<file path="config.mk">
export PLATFORM = asap7
export DESIGN_NAME = alu_arbiter
export DESIGN_NICKNAME = d
export VERILOG_FILES = /design/src/rtl/alu_arbiter.sv
export SDC_FILE = /design/constraint.sdc
export NUM_CORES = 1
export LEC_CHECK = 0
export BUFFER_PORTS_ARGS = -buffer_cell BUFx4_ASAP7_75t_R
export CAP_MARGIN = 20
export CORE_AREA = 1.2 1.2 14 14.2
export CORNER = BC
export CTS_BUF_LIST = BUFx2_ASAP7_75t_R BUFx4_ASAP7_75t_R BUFx8_ASAP7_75t_R
export DETAILED_ROUTE_END_ITERATION = 10
export DIE_AREA = 0 0 15.2 15.4
export PLACE_DENSITY = 0.82
export SYNTH_ARGS = -nofsm -noshare
export SYNTH_HDL_FRONTEND = slang
export SYNTH_SLANG_ARGS = --single-unit
</file>
<file path="constraint.sdc">
# times in ps, capacitances in fF
create_clock -name clk -period 203 [get_ports clk]
set_clock_uncertainty 20 [all_clocks]
set_input_delay 10.15 -clock clk [delete_from_list [all_inputs] [get_ports clk]]
set_output_delay 10.15 -clock clk [all_outputs]
set_load 5 [all_outputs]
</file>
<file path="src/rtl/alu_arbiter.sv">
// Round-robin arbiter that lets two requesters share one combinational ALU.
// Handles one operation at a time: grant, hold operands for EXEC_CYCLES, then present the response.
module alu_arbiter #(
  parameter int unsigned EXEC_CYCLES = 2
) (
  input  logic        clk,
  input  logic        reset,
  input  logic        req0_valid,
  output logic        req0_ready,
  input  logic [31:0] req0_a,
  input  logic [31:0] req0_b,
  input  logic [3:0]  req0_ctrl,
  input  logic [4:0]  req0_shamt,
  input  logic        req1_valid,
  output logic        req1_ready,
  input  logic [31:0] req1_a,
  input  logic [31:0] req1_b,
  input  logic [3:0]  req1_ctrl,
  input  logic [4:0]  req1_shamt,
  output logic [31:0] alu_a,
  output logic [31:0] alu_b,
  output logic [3:0]  alu_control,
  output logic [4:0]  alu_shamt,
  input  logic [31:0] alu_result,
  input  logic        alu_zero,
  output logic        rsp_valid,
  input  logic        rsp_ready,
  output logic        rsp_id,
  output logic [31:0] rsp_result,
  output logic        rsp_zero,
  output logic        rsp_err
);

  typedef enum logic [1:0] {IDLE, EXEC, RESP} state_t;

  localparam logic [3:0] LAST_COUNT = 4'(EXEC_CYCLES - 1);

  state_t      state, next_state;
  logic        last_grant;
  logic        owner;
  logic        grant;
  logic        handshake;
  logic        exec_done;
  logic        ctrl_ok;
  logic [3:0]  count;

  // With both requesters pending, the one not served last wins.
  always_comb begin
    grant = 1'b0;
    if (req0_valid && req1_valid) grant = ~last_grant;
    else if (req1_valid)          grant = 1'b1;
  end

  always_comb begin
    ctrl_ok = 1'b0;
    case (alu_control)
      4'b0000, 4'b0001, 4'b0010, 4'b0011,
      4'b0110, 4'b0111, 4'b1100: ctrl_ok = 1'b1;
      default:                   ctrl_ok = 1'b0;
    endcase
  end

  always_ff @(posedge clk) begin
    if (reset) state <= IDLE;
    else       state <= next_state;
  end

  always_comb begin
    next_state = state;
    req0_ready = 1'b0;
    req1_ready = 1'b0;
    handshake  = 1'b0;
    exec_done  = 1'b0;
    rsp_valid  = 1'b0;
    case (state)
      IDLE: begin
        req0_ready = req0_valid && !grant;
        req1_ready = req1_valid && grant;
        handshake  = req0_ready || req1_ready;
        if (handshake) next_state = EXEC;
      end
      EXEC: begin
        exec_done = (count == LAST_COUNT);
        if (exec_done) next_state = RESP;
      end
      RESP: begin
        rsp_valid = 1'b1;
        if (rsp_ready) next_state = IDLE;
      end
      default: next_state = IDLE;
    endcase
  end

  // Operand registers feed the ALU directly, so they only change on a new grant.
  always_ff @(posedge clk) begin
    if (reset) begin
      alu_a       <= '0;
      alu_b       <= '0;
      alu_control <= '0;
      alu_shamt   <= '0;
      owner       <= 1'b0;
      last_grant  <= 1'b1;
      count       <= '0;
      rsp_id      <= 1'b0;
      rsp_result  <= '0;
      rsp_zero    <= 1'b0;
      rsp_err     <= 1'b0;
    end else begin
      if (handshake) begin
        alu_a       <= grant ? req1_a     : req0_a;
        alu_b       <= grant ? req1_b     : req0_b;
        alu_control <= grant ? req1_ctrl  : req0_ctrl;
        alu_shamt   <= grant ? req1_shamt : req0_shamt;
        owner       <= grant;
        last_grant  <= grant;
        count       <= '0;
      end else if (exec_done) begin
        count <= '0;
      end else if (state == EXEC) begin
        count <= count + 4'd1;
      end

      // Unsupported codes report an error and mask whatever the ALU produced.
      if (exec_done) begin
        rsp_id     <= owner;
        rsp_result <= ctrl_ok ? alu_result : 32'd0;
        rsp_zero   <= ctrl_ok ? alu_zero : 1'b1;
        rsp_err    <= ~ctrl_ok;
      end
    end
  end

endmodule

</file>
==> results.cfg, run 1 <==
[clock_network]
cts_max_path_buffers = 2
tritoncts_num_sinks = 116
clkLatencyLatePin_ps = 57
cts_tree = built
clk_transition_reported_paths_ps = 12
htree_num_levels = 4
clockRootBuffer = BUFx4_ASAP7_75t_R
numCtsBuffers = 17

[sta]
setup_viols_final = 44
min_period_over_period = 1.128
rsz_0062_raised_after_global_routing = yes
timing.final.hold_violations = 6
hold_slack_ps = -9.463
layout_setup_ws_ps = -25.97
timing.final.crit_period_ps = 229.0
timing.final.max_slew_violations = 0
max_freq_mhz = 4367
worst-slew-pin-transition_ps = 108.3
slew_headroom = 0.6616

[placed_design]
hpwl_um = 1805
placedInstanceArea_um2 = 110.3
numPlacedInstances = 963
io_buffer_count = 294
place_ws_ps = 13.71
place_congestion = 0.5742

[floorplanning]
fp.dieArea_um2 = 234.1
initial_core_util = 0.4940
chipHeight_um = 15.40
boundaryPins = 295
fp.dieW_um = 15.20
core_um2 = 161.7
floorplan.rows = 47

[synth]
synthTopCellsByArea = DFFHQNx1_ASAP7_75t_R, OA211x2_ASAP7_75t_R, AO22x1_ASAP7_75t_R, AO21x1_ASAP7_75t_R, INVx1_ASAP7_75t_R
yosys.cell_types.count = 32
synth_flop_cell = DFFHQNx1_ASAP7_75t_R
synth_warnings = 1
yosysTopAreaCellShare = 0.4234
synth_common_cells = DFFHQNx1_ASAP7_75t_R, INVx1_ASAP7_75t_R, AO21x1_ASAP7_75t_R, OA211x2_ASAP7_75t_R, AO22x1_ASAP7_75t_R
synth.net_count = 796
synth.ff_latch_count = 116
syn_inst = 612
synth_area_per_cell_um2 = 0.1306
synthDominantAreaCellType = DFFHQNx1_ASAP7_75t_R
synthMostInstantiatedCell = DFFHQNx1_ASAP7_75t_R
postSynth.asyncResetShare = 0
ys_seq_area_frac = 0.4234
synthesized_area_um2 = 79.90

[critical_path]
critical_path.top_delay_family = compound AO/OA/AOI/OAI gates
worstPathCellList = BUFx3 -> BUFx10 -> OA211x2 -> AO21x1 -> BUFx2 -> AO22x1
timing.critical_path.from_type = flop
logic_depth_of_the_worst_setup_path_including_buffers = 6
timing.rr.start = last_grant
worst_r2r_endpoint = alu_b[14]
critical_path_buf_inv_count = 3
worst_ep_required_ps = 236
crit_path_end_kind = flop
r2r_slack_ps = -26
cpMaxStageDelayCell = DFFHQNx1_ASAP7_75t_R
timing.critical_path.to = alu_b[14]
critPathMaxFanout = 66
worst_ep_arrival_time_ps = 261
cp-startpoint = last_grant
critical-path-max-stage-delay_ps = 44
r2r_cells = 6
timing.setup.critical_path_class = reg2reg

[global_routing]
grt_pass1_wl_um = 4036
grt.overflow.total = 0
groute.usage.overall = 0.1343
grt_max_degree = 67
first_global_vias = 8159

[hold_path]
worstHoldPathType = in2reg
worstHoldPathCells = 5

[layout]
number_of_nets_in_the_layout = 1520
regArea_um2 = 33.83
multiInputGateArea_um2 = 36.14
antennaDiodeCount = 0
drive_gt1_frac = 0.6929
fin_area_um2 = 147.8
layoutNonFillerInstCount = 1442
syn2layout_area_growth_pct = 84.96
fillerInstances = 437

[power_and_ir_drop]
total_power_uw = 3030
vdd_ir_drop_max_uv = 7488
power.density_nw_per_um2 = 20500
static_leakage_uw = 0.09327

[outcome]
violated_checks = negative hold slack, negative setup slack
run_status = finished, violations left

[routing]
route.detailed.wl_per_inst_um = 2.587
drt_pre_antenna_iters = 4
viasPerCell = 7.160
drt_wl_total_um = 3731
drt-initial-drc-count = 300
vias = 10320
antenna_left = 0
drcViolationCount = 0

[job]
maxCapViolations = 0
[worst register-to-register path: cells and delay by family, from the launching register on]
family	cells	stage delay, ps
buf+inv	3	53
compound gates	3	107
flops	1	44
[through the flow]
step	utilization	hold WS [ps]	TNS, ps
final	0.9138	-9.463	-701.6
after global routing	0.9138	-12.35	-505.6
after CTS	0.8021	-36.34	0
after global placement	0.6823	12.36	0
after detailed placement	0.6823	12.84	0
after floorplan	-	-4.893	0
[report_power, final]
group | switching (uW) | internal (uW)
sequential | 42.6 | 1010
clock | 345 | 522
combinational | 516 | 595
total | 903 | 2130
[cell type report]
| type | instances | area share |
|---|---|---|
| clock buffer | 28 | 0.02851 |
| clock inverter | 3 | 0.001480 |
| inverter | 117 | 0.03492 |
| multi-input combinational | 319 | 0.2446 |
| sequential | 116 | 0.2289 |
| tap | 94 | 0.01855 |
| timing repair buffer | 765 | 0.4431 |
[registers in the layout, indices dropped and copies added, names as in the netlist]
signal / cells
rsp_zero: 1
rsp_id: 1
alu_b: 32
rsp_result: 32
owner: 1
alu_shamt: 5
rsp_err: 1
last_grant: 1
alu_control: 4
state: 2
count: 4
alu_a: 32
[cell usage in the layout (no fill, tap or decap), drive strengths merged, types with 2 or more instances in the layout]
cell / Yosys / final
NOR2: 33 / 33
OA21: 3 / 3
OR3: 2 / 2
AO32: 33 / 33
AND3: 5 / 5
AO22: 73 / 73
AND2: 6 / 6
OAI21: 4 / 4
BUF: 60 / 793
OA211: 74 / 74
DFFHQN: 116 / 116
INV: 117 / 120
AO21: 74 / 74
[timing repair]
action                                  in CTS  in global routing
endpoints found under the hold margin      115                108
setup buffers                                4                  3
pin swaps                                    1                  2
resized for setup                            1                  7
hold buffers                               200                241
endpoints found under the setup margin       2                 26
[per-layer routing]
| layer | up-vias | wire length, um | GRT usage | share of wire |
|---|---|---|---|---|
| M2 | 5252 | 1023 | 0.2588 | 0.27 |
| M1 | 3618 | - | - | - |
| M5 | 6 | 242 | 0.06747 | 0.065 |
| M7 | - | 0 | 0 | 0 |
| M3 | 1225 | 1872 | 0.2593 | 0.50 |
| M6 | 4 | 0 | 0 | 0 |
| M4 | 219 | 591 | 0.07586 | 0.16 |
[cell families after synthesis]
group | after synthesis | synth area share
AO/OA/AOI/OAI | 265 | 0.3836
buffers and inverters | 177 | 0.1250
flip-flops | 116 | 0.4234
AND/OR/NAND/NOR | 52 | 0.06405
XOR/XNOR | 2 | 0.004015
[how the worst min path moves through the flow]
stage / slack (ps) / to / from
floorplan: -5 / rsp_zero / alu_zero
global placement: 12 / state[0] / reset
detailed placement: 13 / rsp_result[2] / alu_result[2]
finish: -9 / alu_shamt[0] / req0_shamt[0]
CTS: -36 / alu_a[23] / req0_a[23]
global route: -12 / alu_shamt[0] / req0_shamt[0]
Note: power is estimated with default switching activity, not from simulation.
==> run 2: changes to the inputs <==
==> constraint.sdc (replaced) <==
# times in ps, capacitances in fF
create_clock -name clk -period 203 [get_ports clk]
set_clock_uncertainty 20 [all_clocks]
set_input_delay 10.15 -clock clk [delete_from_list [all_inputs] [get_ports clk]]
set_output_delay 10.15 -clock clk [all_outputs]
set_load 0.5 [all_outputs]
==> run 2 against run 1 <==
- first-iteration DRC count fell by 5.3%
- the run ends with negative setup slack unresolved
- global-route usage grew 0.48 points
- sequential power about the same
- non-clock buffer count increased by 7
- critical endpoint is now alu_a[12]
- flip-flop and latch count is the same
- core utilization is 0.54 points higher
- die area did not move
- critical path depth is the same
- hold slack gained 10 ps
- largest power group is now sequential cells
- register-to-register slack improved by 18 ps
- maximum frequency increased by 8.7%
==> results.cfg, run 2 (synthesis results as in run 1) <==
[clock_network]
clkLatencyLatePin_ps = 57
htree_num_levels = 4
clockRootBuffer = BUFx4_ASAP7_75t_R
clk_transition_reported_paths_ps = 14
numCtsBuffers = 17
cts_max_path_buffers = 2
cts_tree = built
tritoncts_num_sinks = 116

[power_and_ir_drop]
vdd_ir_drop_max_uv = 8850
total_power_uw = 2860
power.density_nw_per_um2 = 19240
static_leakage_uw = 0.09403

[sta]
setup_viols_final = 28
max_freq_mhz = 4747
min_period_over_period = 1.038
layout_setup_ws_ps = -7.643
timing.final.crit_period_ps = 210.6
slew_headroom = 0.7507
timing.final.max_slew_violations = 0
worst-slew-pin-transition_ps = 79.78
rsz_0062_raised_after_global_routing = yes
finalSetupTns_ps = -79.71
timing.final.hold_violations = 0

[outcome]
run_status = finished, violations left
violated_checks = negative setup slack

[floorplanning]
initial_core_util = 0.4940
fp.dieArea_um2 = 234.1
boundaryPins = 295
chipHeight_um = 15.40
core_um2 = 161.7
fp.dieW_um = 15.20
floorplan.rows = 47

[layout]
syn2layout_area_growth_pct = 86.06
antennaDiodeCount = 0
registers_with_the_most_flip_flops = alu_a: 32 flops, alu_b: 32 flops, rsp_result: 32 flops
number_of_nets_in_the_layout = 1527
most-common-layout-cells = BUFx2_ASAP7_75t_R, BUFx4_ASAP7_75t_R, DFFHQNx1_ASAP7_75t_R, INVx1_ASAP7_75t_R
regArea_um2 = 33.83
mostFrequentLayoutCell = BUFx2_ASAP7_75t_R
fillerInstances = 407
fin_area_um2 = 148.7
multiInputGateArea_um2 = 36.26
drive_gt1_frac = 0.6954

[routing]
drt_pre_antenna_iters = 4
vias = 10230
drcViolationCount = 0
drt-initial-drc-count = 284
drt_wl_total_um = 3742
antenna_left = 0
route.detailed.wl_per_inst_um = 2.581
viasPerCell = 7.054

[critical_path]
timing.critical_path.from_type = flop
worst_ep_arrival_time_ps = 244
worst_ep_required_ps = 237
critPathMaxFanout = 60
crit_path_end_kind = flop
timing.setup.critical_path_class = reg2reg

[global_routing]
groute.usage.overall = 0.1390
first_global_vias = 8273
grt_max_degree = 61
grt_pass1_wl_um = 4188
grt.overflow.total = 0

[placed_design]
placedInstanceArea_um2 = 110.6
place_ws_ps = 17.04
place_congestion = 0.5931
io_buffer_count = 294
hpwl_um = 1828

[hold_path]
worstHoldPathType = in2reg

[job]
maxCapViolations = 0
-- run 2: cell type report --
class | instances | area share
Tap cell | 94 | 0.01844
Timing Repair Buffer | 772 | 0.4471
Multi-Input combinational cell | 319 | 0.2439
Clock inverter | 9 | 0.004413
Clock buffer | 23 | 0.02383
Sequential cell | 116 | 0.2275
Inverter | 117 | 0.03472
-- run 2: repair_timing --
| item | CTS | global route |
|---|---|---|
| gates resized for setup | 5 | 11 |
| hold buffers | 204 | 242 |
| endpoints found under the setup margin | 2 | 14 |
| cloned | 2 | 0 |
| hold endpoints to repair | 115 | 100 |
| setup buffers | 5 | 0 |
| pin swaps | 2 | 5 |
-- run 2: metal layers --
metal	up-vias	part of all wire	wire, um	track usage
M1	3633	-	-	-
M2	5170	0.27	999	0.2616
M3	1190	0.50	1867	0.2735
M4	227	0.16	603	0.07670
M5	4	0.071	264	0.07192
M6	4	0	0	0
M7	-	0.0016	6	0
-- run 2: metrics by stage --
stage | util | hold slack [ps] | std cells
after detailed placement | 0.6841 | 8.715 | 965
final | 0.9192 | 0.6096 | 1450
after global placement | 0.6841 | 8.733 | 965
after floorplan | - | -4.893 | 612
after CTS | 0.8072 | -36.28 | 1208
after global routing | 0.9192 | -1.384 | 1450
-- run 2: power breakdown --
group          switching [uW]  internal, uW
logic                     386           605
clock network             362           458
registers                41.1          1010
total                     789          2070
-- run 2: critical path, stage by stage, from the launching register on --
cell	delay, ps
DFFHQNx1_ASAP7_75t_R	47
BUFx3_ASAP7_75t_R	21
BUFx12f_ASAP7_75t_R	16
OA211x2_ASAP7_75t_R	33
AO21x1_ASAP7_75t_R	19
BUFx2_ASAP7_75t_R	15
AO22x1_ASAP7_75t_R	18
-- run 2: worst paths after layout --
check	end	startpoint	slack (ps)	cells past startpoint
setup / recovery	alu_a[12]	last_grant	-8	6
hold / removal	rsp_result[0]	alu_result[0]	0.6	6
setup reg to reg	alu_a[12]	last_grant	-8	6
hold reg to reg	rsp_err	rsp_err	25	1
==> run 3: changes to the inputs <==
==> config.mk (replaced) <==
export PLATFORM = asap7
export DESIGN_NAME = alu_arbiter
export DESIGN_NICKNAME = d
export VERILOG_FILES = /design/src/rtl/alu_arbiter.sv
export SDC_FILE = /design/constraint.sdc
export NUM_CORES = 1
export LEC_CHECK = 0
export CAP_MARGIN = 20
export CORE_AREA = 1.2 1.2 13.4 13.6
export CORNER = BC
export CTS_BUF_LIST = BUFx2_ASAP7_75t_R BUFx4_ASAP7_75t_R BUFx8_ASAP7_75t_R
export DETAILED_ROUTE_END_ITERATION = 10
export DIE_AREA = 0 0 14.6 14.8
export DONT_BUFFER_PORTS = 1
export PLACE_DENSITY = 0.71
export SYNTH_ARGS = -nofsm -noshare
export SYNTH_HDL_FRONTEND = slang
export SYNTH_SLANG_ARGS = --single-unit
==> run 3 against run 2 <==
- the run ends with negative hold slack unresolved
- clock-buffer cell count down 4
- maximum frequency up 4.4%
- power down 14%
- sequential share of layout area up 8.5 points
- via count down 25%
- sequential power about the same
- first-iteration DRC count down 39%
- combinational power down 41%
- final cell count down 30%
- flip-flop and latch count unchanged
- clock power down 0.5%
- hold slack worse by 42 ps
- critical endpoint is now alu_a[11]
==> results.cfg, run 3 (synthesis results as in run 1) <==
[outcome]
run_status = finished, violations left
violated_checks = negative hold slack

[sta]
min_period_over_period = 0.9938
max_freq_mhz = 4957
hold_slack_ps = -41.18
layout_setup_ws_ps = 1.260
finalSetupTns_ps = 0
worst-slew-pin-transition_ps = 171.8
setup_viols_final = 0
slew_headroom = 0.4630
rsz_0062_raised_after_global_routing = no
timing.final.hold_violations = 110
timing.final.max_slew_violations = 0
timing.final.crit_period_ps = 201.7

[placed_design]
io_buffer_count = 0
place_congestion = 0.5931
hpwl_um = 1413
place_ws_ps = 11.38

[floorplanning]
fp.dieArea_um2 = 216.1
chipHeight_um = 14.80
boundaryPins = 295
core_um2 = 147.6
floorplan.rows = 45
fp.dieW_um = 14.60
initial_core_util = 0.5412

[power_and_ir_drop]
power_frac_seq = 0.427
power_report.internal_total_uw = 1767
static_leakage_uw = 0.06300
vdd_ir_drop_max_uv = 8166
power_share_of_the_combinational_group = 0.240
power_frac_clock = 0.333
power.density_nw_per_um2 = 22630
switching_power_uw = 681.7
switch_share = 0.2784

[global_routing]
grt.overflow.total = 0
grt_max_degree = 77
first_global_vias = 6325
grt_pass1_wl_um = 3133
groute.usage.overall = 0.1150

[routing]
drt_wl_total_um = 2467
routedLengthm2_um = 698
detailroute.wirelength.m4_um = 421
vias = 7663
antenna_left = 0
routed-wl-m3_um = 1127
drt-initial-drc-count = 174
drcViolationCount = 0
viasPerCell = 7.572
route.detailed.wl_per_inst_um = 2.438
drt_pre_antenna_iters = 4

[critical_path]
worst_ep_required_ps = 237
crit_path_end_kind = flop
worstPathCellList = BUFx6f -> BUFx6f -> BUFx12f -> OA211x2 -> AO21x1 -> AO22x1
critPathMaxFanout = 47
cpMaxStageDelayCell = DFFHQNx1_ASAP7_75t_R
critical_path_buf_inv_count = 3
critical-path-max-stage-delay_ps = 40
critical-path-top-cell-by-count = BUFx6f_ASAP7_75t_R
worst_ep_arrival_time_ps = 236
timing.rr.start = last_grant
timing.critical_path.from_type = flop
timing.setup.critical_path_class = reg2reg
critical_path.top_delay_family = compound AO/OA/AOI/OAI gates
cp-startpoint = last_grant

[clock_network]
clkLatencyLatePin_ps = 57
clk_transition_reported_paths_ps = 12
cts_tree = built
clockRootBuffer = BUFx4_ASAP7_75t_R
cts_max_path_buffers = 2
tritoncts_num_sinks = 116
htree_num_levels = 4
numCtsBuffers = 17

[hold_path]
launch_point_of_the_worst_hold_path = req0_a[23]
worstHoldPathType = in2reg

[job]
maxCapViolations = 0

[layout]
drive_gt1_frac = 0.5510
registers_with_the_most_flip_flops = alu_a: 32 flops, alu_b: 32 flops, rsp_result: 32 flops
most-common-layout-cells = BUFx2_ASAP7_75t_R, INVx1_ASAP7_75t_R, DFFHQNx1_ASAP7_75t_R, OA211x2_ASAP7_75t_R, AO21x1_ASAP7_75t_R
antennaDiodeCount = 0
number_of_nets_in_the_layout = 1093
syn2layout_area_growth_pct = 35.44
mostFrequentLayoutCell = BUFx2_ASAP7_75t_R
run 3: cell types whose count changed in the layout (fill, tap and decap cells not counted), moves of 2 or more:
cell / delta
BUFx2_ASAP7_75t_R: -138
BUFx3_ASAP7_75t_R: -7
BUFx4_ASAP7_75t_R: -292
BUFx4f_ASAP7_75t_R: +2
BUFx6f_ASAP7_75t_R: -3
INVx4_ASAP7_75t_R: +2
run 3: worst paths after layout:
path,endpoint,slack [ps],cells past startpoint
max,alu_a[11],1,6
min,alu_a[23],-41,3
min reg2reg,rsp_zero,25,1
max reg2reg,alu_a[11],1,6
run 3: worst min-delay path: cells and delay by family:
family                 cells  cell delay (ps)
AOI/OAI and AO/OA          2               26
buffers and inverters      1               11
run 3: cell type report:
type	count	area (um2)
tap	90	2.624
inverter	117	5.147
clock buffer	19	3.251
sequential	116	33.84
multi-input combinational	319	36.09
timing repair buffer	338	26.26
clock inverter	13	1.006
fill	581	39.41
run 3: timing repair:
action,CTS,global route
gates resized for setup,1,7
setup endpoints to repair,1,57
cloned,3,0
hold endpoints to repair,116,110
pin swaps,0,3
hold buffers,142,170
setup buffers,4,2
run 3: power by group through the flow:
| stage | clock network [uW] | registers (uW) | logic, uW |
|---|---|---|---|
| 2_1_floorplan | 0 | 1070 | 380 |
| 3_3_place_gp | 0 | 1070 | 406 |
| 3_5_place_dp | 0 | 1070 | 410 |
| 4_1_cts | 821 | 1040 | 498 |
| 5_1_grt | 854 | 1050 | 610 |
| 6_report | 816 | 1050 | 587 |
run 3: layer usage:
metal | share of wire | global-route usage | up-vias
M6 | 0 | 0 | 2
M4 | 0.17 | 0.07075 | 207
M1 | - | - | 2765
M3 | 0.46 | 0.2117 | 860
M5 | 0.087 | 0.06265 | 2
M7 | 0.0012 | 0 | -
M2 | 0.28 | 0.2237 | 3827
run 3: through the flow:
stage / utilization / std cells / hold WS (ps) / total power (uW) / area (um2)
3_5_place_dp: 0.5438 / 661 / -9.890 / 1480 / 80.28
2_1_floorplan: - / 612 / -4.893 / 1447 / 79.90
5_1_grt: 0.7330 / 1012 / -42.52 / 2512 / 108.2
4_1_cts: 0.6474 / 842 / -51.31 / 2363 / 95.57
3_3_place_gp: 0.5438 / 661 / -10.19 / 1476 / 80.28
6_report: 0.7330 / 1012 / -41.18 / 2449 / 108.2
